<file path="src/rtl/cb_rr_fifo_if.sv">
// Handshake bundle for cb_rr_fifo: source write ports, sink dispatch ports,
// flush and occupancy. The buffer attaches through the slave modport.
interface cb_rr_fifo_if #(
  parameter int IN     = 2,
  parameter int OUT    = 1,
  parameter int DWIDTH = 32,
  parameter int BWIDTH = 3
);
  logic                         flush;
  logic [IN-1:0]                src_req;
  logic [IN-1:0][DWIDTH-1:0]    src_data;
  logic [IN-1:0]                src_gnt;
  logic [OUT-1:0]               snk_req;
  logic [OUT-1:0]               snk_vld;
  logic [DWIDTH-1:0]            snk_data;
  logic [BWIDTH:0]              count;

  modport master (
    output flush, src_req, src_data, snk_req,
    input  src_gnt, snk_vld, snk_data, count
  );

  modport slave (
    input  flush, src_req, src_data, snk_req,
    output src_gnt, snk_vld, snk_data, count
  );
endinterface

</file>
<file path="src/rtl/cb_rr_fifo.sv">
// Round-robin many-to-many channel buffer: IN sources share one FIFO that
// dispatches round-robin to OUT sinks. Define CB_RR_FIFO_HWM_EN to add hwm.
module cb_rr_fifo #(
  parameter int IN     = 2,
  parameter int OUT    = 1,
  parameter int DWIDTH = 32,
  parameter int BWIDTH = 3
) (
  input  logic            clk,
  input  logic            rstn,
`ifdef CB_RR_FIFO_HWM_EN
  output logic [BWIDTH:0] hwm,
`endif
  cb_rr_fifo_if.slave     bus
);
  localparam int DEPTH = 1 << BWIDTH;
  localparam int IW    = (IN > 1) ? $clog2(IN) : 1;
  localparam int OW    = (OUT > 1) ? $clog2(OUT) : 1;
  localparam logic [BWIDTH:0] FULL_COUNT = (BWIDTH + 1)'(DEPTH);

  logic [DWIDTH-1:0] buff [DEPTH];

  logic [BWIDTH-1:0] wr_ptr_reg;
  logic [BWIDTH-1:0] rd_ptr_reg;
  logic [BWIDTH:0]   count_reg;
  logic [IW-1:0]     wr_rr_reg;
  logic [OW-1:0]     rd_rr_reg;
  logic [IN-1:0]     src_gnt_reg;
  logic [OUT-1:0]    snk_vld_reg;
  logic [DWIDTH-1:0] snk_data_reg;

  logic [IN-1:0]     wr_elig;
  logic [IN-1:0]     wr_elig_hi;
  logic [IN-1:0]     wr_onehot;
  logic [IW-1:0]     wr_sel;
  logic [IW-1:0]     wr_rr_next;
  logic [OUT-1:0]    rd_elig_hi;
  logic [OUT-1:0]    rd_onehot;
  logic [OW-1:0]     rd_sel;
  logic [OW-1:0]     rd_rr_next;
  logic              push;
  logic              pop;

  // A source granted last cycle is masked so it can present fresh data.
  for (genvar gi = 0; gi < IN; gi++) begin : g_wr
    assign wr_elig[gi]    = bus.src_req[gi] & ~src_gnt_reg[gi];
    assign wr_elig_hi[gi] = wr_elig[gi] & (IW'(gi) >= wr_rr_reg);
    assign wr_onehot[gi]  = (wr_sel == IW'(gi));
  end

  for (genvar gi = 0; gi < OUT; gi++) begin : g_rd
    assign rd_elig_hi[gi] = bus.snk_req[gi] & (OW'(gi) >= rd_rr_reg);
    assign rd_onehot[gi]  = (rd_sel == OW'(gi));
  end

  // Lowest requester at or above the RR pointer, else wrap to the lowest overall.
  always_comb begin
    wr_sel = '0;
    for (int k = IN - 1; k >= 0; k--) begin
      if ((|wr_elig_hi) ? wr_elig_hi[k] : wr_elig[k]) begin
        wr_sel = IW'(k);
      end
    end
  end

  always_comb begin
    rd_sel = '0;
    for (int k = OUT - 1; k >= 0; k--) begin
      if ((|rd_elig_hi) ? rd_elig_hi[k] : bus.snk_req[k]) begin
        rd_sel = OW'(k);
      end
    end
  end

  assign wr_rr_next = (wr_sel == IW'(IN - 1)) ? '0 : wr_sel + 1'b1;
  assign rd_rr_next = (rd_sel == OW'(OUT - 1)) ? '0 : rd_sel + 1'b1;

  // Full/empty come from the registered count only: no pass-through.
  assign push = (|wr_elig) & (count_reg < FULL_COUNT) & ~bus.flush;
  assign pop  = (|bus.snk_req) & (count_reg != '0) & ~bus.flush;

  always_ff @(posedge clk) begin
    if (push) begin
      buff[wr_ptr_reg] <= bus.src_data[wr_sel];
    end
  end

  always_ff @(posedge clk or negedge rstn) begin
    if (!rstn) begin
      wr_ptr_reg   <= '0;
      rd_ptr_reg   <= '0;
      count_reg    <= '0;
      wr_rr_reg    <= '0;
      rd_rr_reg    <= '0;
      src_gnt_reg  <= '0;
      snk_vld_reg  <= '0;
      snk_data_reg <= '0;
    end else if (bus.flush) begin
      wr_ptr_reg  <= '0;
      rd_ptr_reg  <= '0;
      count_reg   <= '0;
      src_gnt_reg <= '0;
      snk_vld_reg <= '0;
    end else begin
      if (push) begin
        wr_ptr_reg <= wr_ptr_reg + 1'b1;
        wr_rr_reg  <= wr_rr_next;
      end
      if (pop) begin
        rd_ptr_reg   <= rd_ptr_reg + 1'b1;
        rd_rr_reg    <= rd_rr_next;
        snk_data_reg <= buff[rd_ptr_reg];
      end
      src_gnt_reg <= push ? wr_onehot : '0;
      snk_vld_reg <= pop ? rd_onehot : '0;
      unique case ({push, pop})
        2'b10:   count_reg <= count_reg + 1'b1;
        2'b01:   count_reg <= count_reg - 1'b1;
        default: count_reg <= count_reg;
      endcase
    end
  end

`ifdef CB_RR_FIFO_HWM_EN
  logic [BWIDTH:0] hwm_reg;

  // Tracks the registered count, so the peak shows up one cycle later.
  always_ff @(posedge clk or negedge rstn) begin
    if (!rstn) begin
      hwm_reg <= '0;
    end else if (bus.flush) begin
      hwm_reg <= '0;
    end else if (count_reg > hwm_reg) begin
      hwm_reg <= count_reg;
    end
  end

  assign hwm = hwm_reg;
`endif

  assign bus.src_gnt  = src_gnt_reg;
  assign bus.snk_vld  = snk_vld_reg;
  assign bus.snk_data = snk_data_reg;
  assign bus.count    = count_reg;
endmodule
</file>
<file path="src/flat_wrapper.sv">
// flat-port wrapper written by rule: the top's interface ports become plain ports
module cb_rr_fifo_flat 
#(
  parameter int IN     = 2,
  parameter int OUT    = 1,
  parameter int DWIDTH = 32,
  parameter int BWIDTH = 3
)
  (clk, rstn, bus_flush, bus_src_req, bus_src_data, bus_snk_req, bus_src_gnt, bus_snk_vld, bus_snk_data, bus_count);
  cb_rr_fifo_if #(.IN(IN), .OUT(OUT), .DWIDTH(DWIDTH), .BWIDTH(BWIDTH)) bus_i ();
  input  logic clk;
  input  logic rstn;
  input wire logic [$bits(bus_i.flush)-1:0] bus_flush;
  input wire logic [$bits(bus_i.src_req)-1:0] bus_src_req;
  input wire logic [$bits(bus_i.src_data)-1:0] bus_src_data;
  input wire logic [$bits(bus_i.snk_req)-1:0] bus_snk_req;
  output wire logic [$bits(bus_i.src_gnt)-1:0] bus_src_gnt;
  output wire logic [$bits(bus_i.snk_vld)-1:0] bus_snk_vld;
  output wire logic [$bits(bus_i.snk_data)-1:0] bus_snk_data;
  output wire logic [$bits(bus_i.count)-1:0] bus_count;
  assign bus_i.flush = bus_flush;
  assign bus_i.src_req = bus_src_req;
  assign bus_i.src_data = bus_src_data;
  assign bus_i.snk_req = bus_snk_req;
  assign bus_src_gnt = bus_i.src_gnt;
  assign bus_snk_vld = bus_i.snk_vld;
  assign bus_snk_data = bus_i.snk_data;
  assign bus_count = bus_i.count;
  cb_rr_fifo #(.IN(IN), .OUT(OUT), .DWIDTH(DWIDTH), .BWIDTH(BWIDTH)) u_core (.clk(clk), .rstn(rstn), .bus(bus_i));
endmodule
</file>
<file path="config.mk">
export PLATFORM = asap7
export DESIGN_NAME = cb_rr_fifo_flat
export DESIGN_NICKNAME = d
export VERILOG_FILES = /design/src/rtl/cb_rr_fifo_if.sv /design/src/rtl/cb_rr_fifo.sv /design/src/flat_wrapper.sv
export SDC_FILE = /design/constraint.sdc
export NUM_CORES = 1
export LEC_CHECK = 0
export ABC_AREA = 1
export BUFFER_PORTS_ARGS = -buffer_cell BUFx4_ASAP7_75t_R
export CORE_UTILIZATION = 53
export CORNER = BC
export DETAILED_ROUTE_END_ITERATION = 10
export PLACE_DENSITY = 0.73
export SLEW_MARGIN = 0
export SYNTH_ARGS = -nofsm -noshare
export SYNTH_HDL_FRONTEND = slang
export SYNTH_SLANG_ARGS = --single-unit
</file>
<file path="constraint.sdc">
# times in ps, capacitances in fF
create_clock -name clk -period 400 [get_ports clk]
set_input_delay 0 -clock clk [delete_from_list [all_inputs] [get_ports clk]]
set_output_delay 0 -clock clk [all_outputs]
set_load 5 [all_outputs]
</file>
# --- Word level (Yosys, flattened, before mapping) ---
# Memory sizes are Yosys's and may differ from the RTL's. A register that Yosys moved wholly into a read port is not among the register bits.
# Index checks and enable logic that the tools add are counted.
totals:
  register_bits: 14
  latchBits: 0
  ramBits: 256
  romBits: 0
  inputBits: 70
  output_inout_bits: 39
  word_cells: 55
  mem_count: 1
mem_list:
  columns: ["memory", "words", "width", "read_ports", "rd_clocked_by_memory_dff", "wr", "line", "rtl"]
  rows:
  - ["u_core.buff", 8, 32, 1, 1, 1, "cb_rr_fifo.sv:21", "logic [DWIDTH-1:0] buff [DEPTH];"]
op_classes:
  addsub: 5
  mul: 0
  div_mod_pow: 0
  magnitude_cmp: 3
  eq_ne: 2
  n_shift: 0
  muxes: 18
  bitwise: 11
  n_reduce_logical: 9
op_table:
  columns: ["op", "count"]
  rows:
  - ["$mux W32", 2]
  - ["$mux W3", 4]
  - ["$mux W1", 8]
  - ["$pmux W4 S2", 1]
  - ["$and A1 B1 Y1", 7]
  - ["$add A3 B1 Y3 const B", 2]
  - ["$add A4 B1 Y4 const B", 1]
  - ["$lt A4 B4 Y1 const B", 1]
  - ["$mux W2", 2]
  - ["$mux W4", 1]
  - ["$not A1 Y1", 4]
  - ["$reduce_and A2 Y1", 2]
  - ["$reduce_bool A2 Y1", 2]
  - ["$reduce_bool A4 Y1", 1]
  - ["$reduce_or A2 Y1", 2]
  - ["$sub A4 B1 Y4 const B", 1]
  - ["$reduce_bool A3 Y1", 1]
  - ["$eq A2 B1 Y1 const B", 1]
  - ["$eq A2 B2 Y1 const B", 1]
  - ["$lt A1 B2 Y1 const B", 1]
  - ["$add A1 B1 Y1 const B", 1]
  - ["$ge A1 B1 Y1 const A", 1]
  - ["$logic_not A1 Y1", 1]

# --- Depth between registers and ports, before layout ---
# Gate-level depths: netlist (run 1).
logic_depth:
  word_depth: 9
  depth_mapped: 10

# --- Worst setup path after synthesis (run 1) ---
# OpenSTA, ideal clock, no wires.
synth_timing:
  path_kind: "reg2reg"
  start: "register u_core.count_reg[3], in the netlist u_core.bus.count[3]"
  end: "register u_core.count_reg[2], in the netlist u_core.bus.count[2]"
  setup_time_ps: 15.7
  arrival_ps: 183.7
  required_time_ps: 384.3
  slack_ps: 200.5
  stages_incl_launch_ff: 9
  path_buffers: 1
  path_cell_list: "DFFASRHQNx1 > NAND2x1 > AOI21x1 > BUFx6f > NOR2x1 > FAx1 > XNOR2x2 > XOR2x2 > OAI22x1"
synth_between:
  elab_chain_len: 6
  word_cells_on_any_way: 11
  classes_between: "1 x order compare; 2 x eq/ne; 2 x mux; 4 x bitwise; 2 x reduce/logical"
synth_lines:
  columns: ["item", "line", "rtl"]
  rows:
  - ["start: declaration", "cb_rr_fifo.sv:25", "logic [BWIDTH:0] count_reg;"]
  - ["start signal: assignment", "cb_rr_fifo.sv:117", "2'b10: count_reg <= count_reg + 1'b1;"]
  - ["start signal: assignment", "cb_rr_fifo.sv:118", "2'b01: count_reg <= count_reg - 1'b1;"]
  - ["start signal: assignment", "cb_rr_fifo.sv:119", "default: count_reg <= count_reg;"]
  - ["$lt A4 B4 Y1 or $reduce_bool A4 Y1 (tied branches)", "cb_rr_fifo.sv:79, cb_rr_fifo.sv:80", null]
  - ["$and A1 B1 Y1, on equally long branches (2 in series)", "cb_rr_fifo.sv:79, cb_rr_fifo.sv:80", null]
  - ["$eq A2 B1 Y1 or $eq A2 B2 Y1 (tied branches)", "cb_rr_fifo.sv:116", "unique case ({push, pop})"]
  - ["$pmux W4 S2", "cb_rr_fifo.sv:116", null]
  - ["$mux W4", "cb_rr_fifo.sv:98", "end else if (bus.flush) begin"]
# Parallel ways exist; a longest one is shown, timed or not.
# A chain may end at the register's enable or synchronous reset.

# --- Worst setup path after layout (run 1) ---
layout_timing:
  start: "register u_core.count_reg[3], in the netlist u_core.bus.count[3]"
  end: "memory u_core.buff[2][14]"
layout_between:
  elab_chain_len: 5
layout_lines:
  columns: ["item", "line", "rtl"]
  rows:
  - ["$lt A4 B4 Y1", "cb_rr_fifo.sv:79", "assign push = (|wr_elig) & (count_reg < FULL_COUNT) & ~bus.flush;"]
  - ["$and A1 B1 Y1 (2 in series)", "cb_rr_fifo.sv:79", null]
  - ["$mux W1", "cb_rr_fifo.sv:83", "if (push) begin"]
  - ["$mux W1 (not written as such)", "cb_rr_fifo.sv:84", "buff[wr_ptr_reg] <= bus.src_data[wr_sel];"]
  - ["end: declaration", "cb_rr_fifo.sv:21", null]
# No other way between the ends.

==> summary.md, run 1 <==
| Metric | Value |
|---|---|
| Die height | `22.3 um` |
| H-tree Lvls | `2` |
| Seq/Total Area, Yosys | `42.1%` |
| Area occupied by multi-input gates | `103 um2` |
| Postcts setup bufs | `0` |
| Cells after DPL | `1904` |
| Syn Area/Cell | `0.130 um2` |
| DR vias | `15582` |
| Cell Rows | `74` |
| Nets | `2133` |
| Final Non-Filler Cells | `2239` |
| Port Buffer Count | `108` |
| Status | `completed` |
| Routed WL | `4630 um` |
| I/O pins | `109` |
| Initial Util | `54.1%` |
| RSZ-0062 raised after global routing | `false` |
| Worst min-delay path class | `input pin to flip-flop` |
| Power density cells | `21900 mW/mm2` |
| Clock Sinks | `302` |
| Via count of the first global-routing pass | `14632` |
| Max Fanout on Critical Path | `38` |
| Peak VDD IR | `5.59 mV` |
| Max Clock Freq | `3420 MHz` |
| Commonest non-fill, non-tap cell in the layout | `INVx1` |
| Final setup vio count | `0` |
| Setup TNS | `0 ps` |
| ANT cells | `0` |
| Worst setup path category | `flip-flop to flip-flop` |
| P&R area growth vs syn | `17.8%` |
| Relative slew slack | `39.6%` |
| Final period util | `73.1%` |
| Synth cell types | `30` |
| Routed len/inst | `2.07 um` |
| Crit path time final | `292 ps` |
| Clock buffer depth | `3` |
| Pins Over Slew Limit | `0` |
| DR vias/cell | `6.96` |
| Most used DFF post-synth | `DFFHQNx1` |
| Fin. Hold Viols | `0` |
| Worst-Margin Slew | `193 ps` |
| CP required | `464 ps` |
| CP endpoint kind | `flip-flop` |
| Share of cells above drive strength 1 | `30.1%` |
| Cell area after synthesis | `219 um2` |
| HPWL after DPL | `2670 um` |
| Mapped Cells | `1686` |
| P_leak | `147 nW` |
| Yosys reg bits | `302` |
| Fill cell count | `2047` |
| Max-cap violations | `0` |
| # resized after CTS | `0` |
| Max reg flops | `256` |
| Clk slew on worst S/H paths | `12 ps` |
| Die extent in x | `22.3 um` |
| Total CTS buffers | `37` |
| Routability Congestion | `0.561` |
| DRT Pass-1 Iters | `4` |
| CTS tree | `done` |
| Die ar. | `498 um2` |
| GRT Overall Usage | `11.3%` |
| DRT iter0 DRCs | `324` |
| Storage cell area | `92.1 um2` |
| Core ar. | `405 um2` |
| Most frequent cells in the layout | `293 x INVx1, 279 x BUFx2, 256 x DFFHQNx1, 229 x OAI21x1, 172 x NAND2x1` |
| Clock skew | `5.24 ps` |
| Antenna viol nets, final | `0` |
| Largest net degree at the start of global routing | `67` |
| Yosys warns | `1` |
| DRC Markers | `0` |
| Arrival time worst endpoint | `356 ps` |
| Ys async rst share | `15.2%` |
| First-pass GRT wire length | `7400 um` |
| CTS root buffer | `BUFx4` |
| Insertion delay to the later sink of the worst-skew pair | `71 ps` |
| Total grt overflow | `0` |
| Startpoint types | `flip-flop` |
-- worst paths after layout --
check / end / cells after the start / start / slack, ps
worst max-delay path: u_core.buff[2][14]$_DFFE_PP_ / 8 / u_core.bus.count[3]$_DFFE_PN0P_ / 108
worst min-delay path: u_core.bus.snk_data[26]$_DFFE_PN0P_ / 7 / bus_snk_req / 8
worst max register to register: u_core.buff[2][14]$_DFFE_PP_ / 8 / u_core.bus.count[3]$_DFFE_PN0P_ / 108
worst min register to register: u_core.buff[3][26]$_DFFE_PP_ / 2 / u_core.buff[3][26]$_DFFE_PP_ / 43
max in group asynchronous: u_core.bus.snk_data[8]$_DFFE_PN0P_ / 5 / rstn / 344
min in group asynchronous: u_core.bus.snk_data[24]$_DFFE_PN0P_ / 5 / rstn / 10
-- final cells by class --
cell class	instances	area share, %
sequential	302	35.7
tap	148	1.68
clock buffer	65	3.71
multi-input combinational	972	39.8
timing repair buffer	407	13.1
inverter	296	5.05
tie	46	0.781
clock inverter	3	0.0905
-- cell families after synthesis --
kind of cell	share of synthesized area [%]
compound gates	32.3
buf+inv	11.1
simple gates	14.1
flops	42.1
xor+xnor	0.293
fa+ha+maj	0.0933
other cells	0.0200
-- stage by stage --
stage / power, W / util, % / setup WS, ps / cell area (um2) / hold WS, ps
final: 0.00565 / 63.7 / 108 / 258 / 8.42
after CTS: 0.00565 / 63.7 / 118 / 258 / 0.926
after floorplan: 0.00417 / - / 201 / 221 / -16.9
after detailed placement: 0.00451 / 56.5 / 119 / 228 / 19.8
after global routing: 0.00584 / 63.7 / 105 / 258 / 4.70
after global placement: 0.00448 / 56.5 / 121 / 228 / 19.1
-- where the power goes --
group          switching, W  internal [W]
sequential         0.000156       0.00185
clock              0.000421      0.000590
combinational       0.00147       0.00116
-- timing repair --
item | 4_1_cts | 5_1_grt
endpoints found under the setup margin | 0 | 0
endpoints found under the hold margin | 315 | 1
hold buffers | 266 | 1
-- cells in the mapped netlist, types with 2 or more instances --
master       instances  share of area [%]
AND2x2               5               0.20
AND3x1              15               0.60
AND4x1               4               0.19
AO21x1              95                3.8
AO221x1             32                2.1
AO22x1               2               0.12
AOI211x1            19                1.5
AOI21x1            132                7.0
BUFx12f              9                1.1
BUFx2               68                2.3
BUFx3               24               0.96
BUFx4f               9               0.48
BUFx6f               5               0.33
DFFASRHQNx1         46                8.0
DFFHQNx1           256                 34
INVx1              295                5.9
NAND2x1            173                6.9
NOR2x1             122                4.9
NOR2x2              16                1.1
OA21x2             115                5.4
OAI21x1            229                 12
OAI22x1              2               0.13
OR2x2                4               0.16
XOR2x2               3               0.22
-- critical path: stages, from the launching register on --
cell and delay, ps:
DFFASRHQNx1 49, NAND2x1 10, AOI21x1 33, NAND2x1 17, OR2x2 54, BUFx6f 44
NAND2x1 22, OAI21x1 10, BUFx2 16
-- metal layers --
metal | share of wire [%] | global-route usage (%) | wire length [um]
M7 | 0 | 0 | 0
M6 | 0 | 0 | 0
M5 | 2.6 | 2.25 | 120
M4 | 8.8 | 2.24 | 409
M3 | 51 | 24.5 | 2370
M2 | 37 | 25.8 | 1730
(Power assumes the default switching activity.)
==> inputs of run 2 (changes only) <==
--- a/config.mk
+++ b/config.mk
@@ -10,7 +10,7 @@
 export CORE_UTILIZATION = 53
 export CORNER = BC
 export DETAILED_ROUTE_END_ITERATION = 10
-export PLACE_DENSITY = 0.73
+export PLACE_DENSITY = 0.76
 export SLEW_MARGIN = 0
 export SYNTH_ARGS = -nofsm -noshare
 export SYNTH_HDL_FRONTEND = slang
==> constraint.sdc (replaced) <==
# times in ps, capacitances in fF
create_clock -name clk -period 237 [get_ports clk]
set_input_delay 0 -clock clk [delete_from_list [all_inputs] [get_ports clk]]
set_output_delay 0 -clock clk [all_outputs]
set_load 5 [all_outputs]
==> summary.md, run 2 (same netlist as run 1, synthesis figures left out) <==
| Metric | Value |
|---|---|
| Status | `completed (unchanged)` |
| DRT Pass-1 Iters | `4 (unchanged)` |
| CP endpoint kind | `flip-flop (unchanged)` |
| Int Power | `0.00600 W (was 0.00360 W)` |
| I/O pins | `109 (unchanged)` |
| Clock group share of total power | `16.7% (was 17.9%)` |
| DR vias | `15802 (was 15582)` |
| Final core utilization | `64.4% (was 63.7%)` |
| Routed len/inst | `2.08 um (was 2.07 um)` |
| Peak VDD IR | `10.0 mV (was 5.59 mV)` |
| Gate power share | `47.6% (was 46.5%)` |
| Largest net degree at the start of global routing | `47 (was 67)` |
| Die ar. | `498 um2 (unchanged)` |
| M4 routed WL | `467 um (was 409 um)` |
| Routability Congestion | `0.555 (was 0.561)` |
| Setup TNS | `0 ps (unchanged)` |
| P&R area growth vs syn | `19.0% (was 17.8%)` |
| Total CTS buffers | `36 (was 37)` |
| Power density cells | `36300 mW/mm2 (was 21900 mW/mm2)` |
| DRT iter0 DRCs | `326 (was 324)` |
| Die height | `22.3 um (unchanged)` |
| Clock Sinks | `302 (unchanged)` |
| Nets | `2171 (was 2133)` |
| Worst min-delay path class | `input pin to async pin (was input pin to flip-flop)` |
| Relative slew slack | `38.6% (was 39.6%)` |
| Final period util | `98.5% (was 73.1%)` |
| Postcts setup bufs | `0 (unchanged)` |
| Share of cells above drive strength 1 | `31.2% (was 30.1%)` |
| Max reg flops | `256 (unchanged)` |
| Startpoint types | `flip-flop (unchanged)` |
| CP startpoint | `u_core.bus.count[3]$_DFFE_PN0P_ (unchanged)` |
| Antenna viol nets, final | `0 (unchanged)` |
| H-tree Lvls | `2 (unchanged)` |
| Post-route cell area | `260 um2 (was 258 um2)` |
| Final setup vio count | `0 (unchanged)` |
| DRC Markers | `0 (unchanged)` |
| Pins Over Slew Limit | `0 (unchanged)` |
| ANT cells | `0 (unchanged)` |
| WL M2 | `1710 um (was 1730 um)` |
| M3 wire len | `2420 um (was 2370 um)` |
| Hold WS | `2.18 ps (was 8.42 ps)` |
| Worst-Margin Slew | `197 ps (was 193 ps)` |
| Worst setup path category | `flip-flop to flip-flop (unchanged)` |
| Clk slew on worst S/H paths | `12 ps (about the same)` |
| Crit path time final | `233 ps (was 292 ps)` |
| Die extent in x | `22.3 um (unchanged)` |
| Initial Util | `54.1% (unchanged)` |
| Clock buffer depth | `3 (unchanged)` |
| Dpl cell area | `231 um2 (was 228 um2)` |
| Cell Rows | `74 (unchanged)` |
| Routed WL | `4720 um (was 4630 um)` |
| P_leak | `151 nW (was 147 nW)` |
| Switching Fraction | `36.5% (was 36.3%)` |
| CTS root buffer | `BUFx4 (unchanged)` |
| CP required | `302 ps (was 464 ps)` |
| First-pass GRT wire length | `7500 um (was 7400 um)` |
| Core ar. | `405 um2 (unchanged)` |
| Clock skew | `4.99 ps (was 5.24 ps)` |
| Fin. Hold Viols | `0 (unchanged)` |
| Via count of the first global-routing pass | `14854 (was 14632)` |
| Port Buffer Count | `108 (unchanged)` |
| DR vias/cell | `6.95 (was 6.96)` |
| Sequential power share | `35.7% (was 35.6%)` |
| GRT Overall Usage | `11.5% (was 11.3%)` |
| Critical R2R Launch | `u_core.bus.count[3]$_DFFE_PN0P_ (unchanged)` |
| Most frequent cells in the layout | `296 x BUFx2, 293 x INVx1, 256 x DFFHQNx1, 229 x OAI21x1, 172 x NAND2x1 (was 293 x INVx1, 279 x BUFx2, 256 x DFFHQNx1, 229 x OAI21x1, 172 x NAND2x1)` |
| RSZ-0062 raised after global routing | `false (unchanged)` |
| HPWL after DPL | `2840 um (was 2670 um)` |
| Arrival time worst endpoint | `299 ps (was 356 ps)` |
| Max-cap violations | `0 (unchanged)` |
| Max Clock Freq | `4280 MHz (was 3420 MHz)` |
| Total power | `0.00946 W (was 0.00565 W)` |
| CTS tree | `done (unchanged)` |
| Switching pwr | `0.00346 W (was 0.00205 W)` |
| Max Fanout on Critical Path | `21 (was 38)` |
| Commonest non-fill, non-tap cell in the layout | `BUFx2 (was INVx1)` |
| Total grt overflow | `0 (unchanged)` |
| Insertion delay to the later sink of the worst-skew pair | `71 ps (about the same)` |
## run 2: cell types whose count changed in the layout (fill, tap and decap cells not counted), sizes merged
cell | before | now
INV | 299 | 296
BUF | 472 | 509
## run 2: power by group through the flow
stage | Combinational [W] | Sequential (W) | Clock (W)
final | 0.00450 | 0.00338 | 0.00158
after global routing | 0.00471 | 0.00341 | 0.00165
after CTS | 0.00450 | 0.00338 | 0.00159
after detailed placement | 0.00419 | 0.00344 | 0
after global placement | 0.00415 | 0.00343 | 0
after floorplan | 0.00363 | 0.00341 | 0
## run 2: through the flow
step	setup slack (ps)	std cells
2_1_floorplan	37.5	1731
3_3_place_gp	15.0	1927
3_5_place_dp	13.2	1927
4_1_cts	3.63	2274
5_1_grt	0.227	2273
6_report	3.58	2273
## run 2: critical path: stages, from the launching register on
cell	delay [ps]
DFFASRHQNx1	49
NAND2x1	10
AOI21x1	28
NAND2x1	16
OR3x2	32
BUFx6f	18
NAND2x1	23
OAI21x1	11
BUFx2	16
## run 2: layout make-up
cell class	instances	area [um2]
fill	2020	144
clock buffer	63	8.79
timing repair buffer	446	37.5
tap	148	4.32
inverter	296	13.0
multi-input combinational	972	103
sequential	302	92.1
tie	46	2.01
## run 2: path summary, 6_finish.rpt
check	slack [ps]	endpoint	cells past startpoint
hold / removal	2	u_core.bus.snk_data[24]$_DFFE_PN0P_	4
min in group clk	4	u_core.bus.src_gnt[0]$_DFF_PN0_	6
max in group asynchronous	189	u_core.bus.snk_data[4]$_DFFE_PN0P_	4
hold reg to reg	43	u_core.buff[3][26]$_DFFE_PP_	2
setup reg to reg	4	u_core.buff[0][15]$_DFFE_PP_	8
setup / recovery	4	u_core.buff[0][15]$_DFFE_PP_	8
## run 2: what timing repair did
action / 4_1_cts / 5_1_grt
endpoints found under the hold margin: 323 / 31
resized for setup: 0 / 2
endpoints found under the setup margin: 0 / 48
hold buffers: 284 / 5
## run 2: routing by layer
layer | up-vias | track usage, % | part of all wire [%]
M7 | - | 0 | 0
M6 | 0 | 0 | 0
M5 | 0 | 2.22 | 2.6
M4 | 128 | 2.03 | 9.9
M3 | 906 | 24.8 | 51
M2 | 8581 | 26.4 | 36
M1 | 6187 | - | -
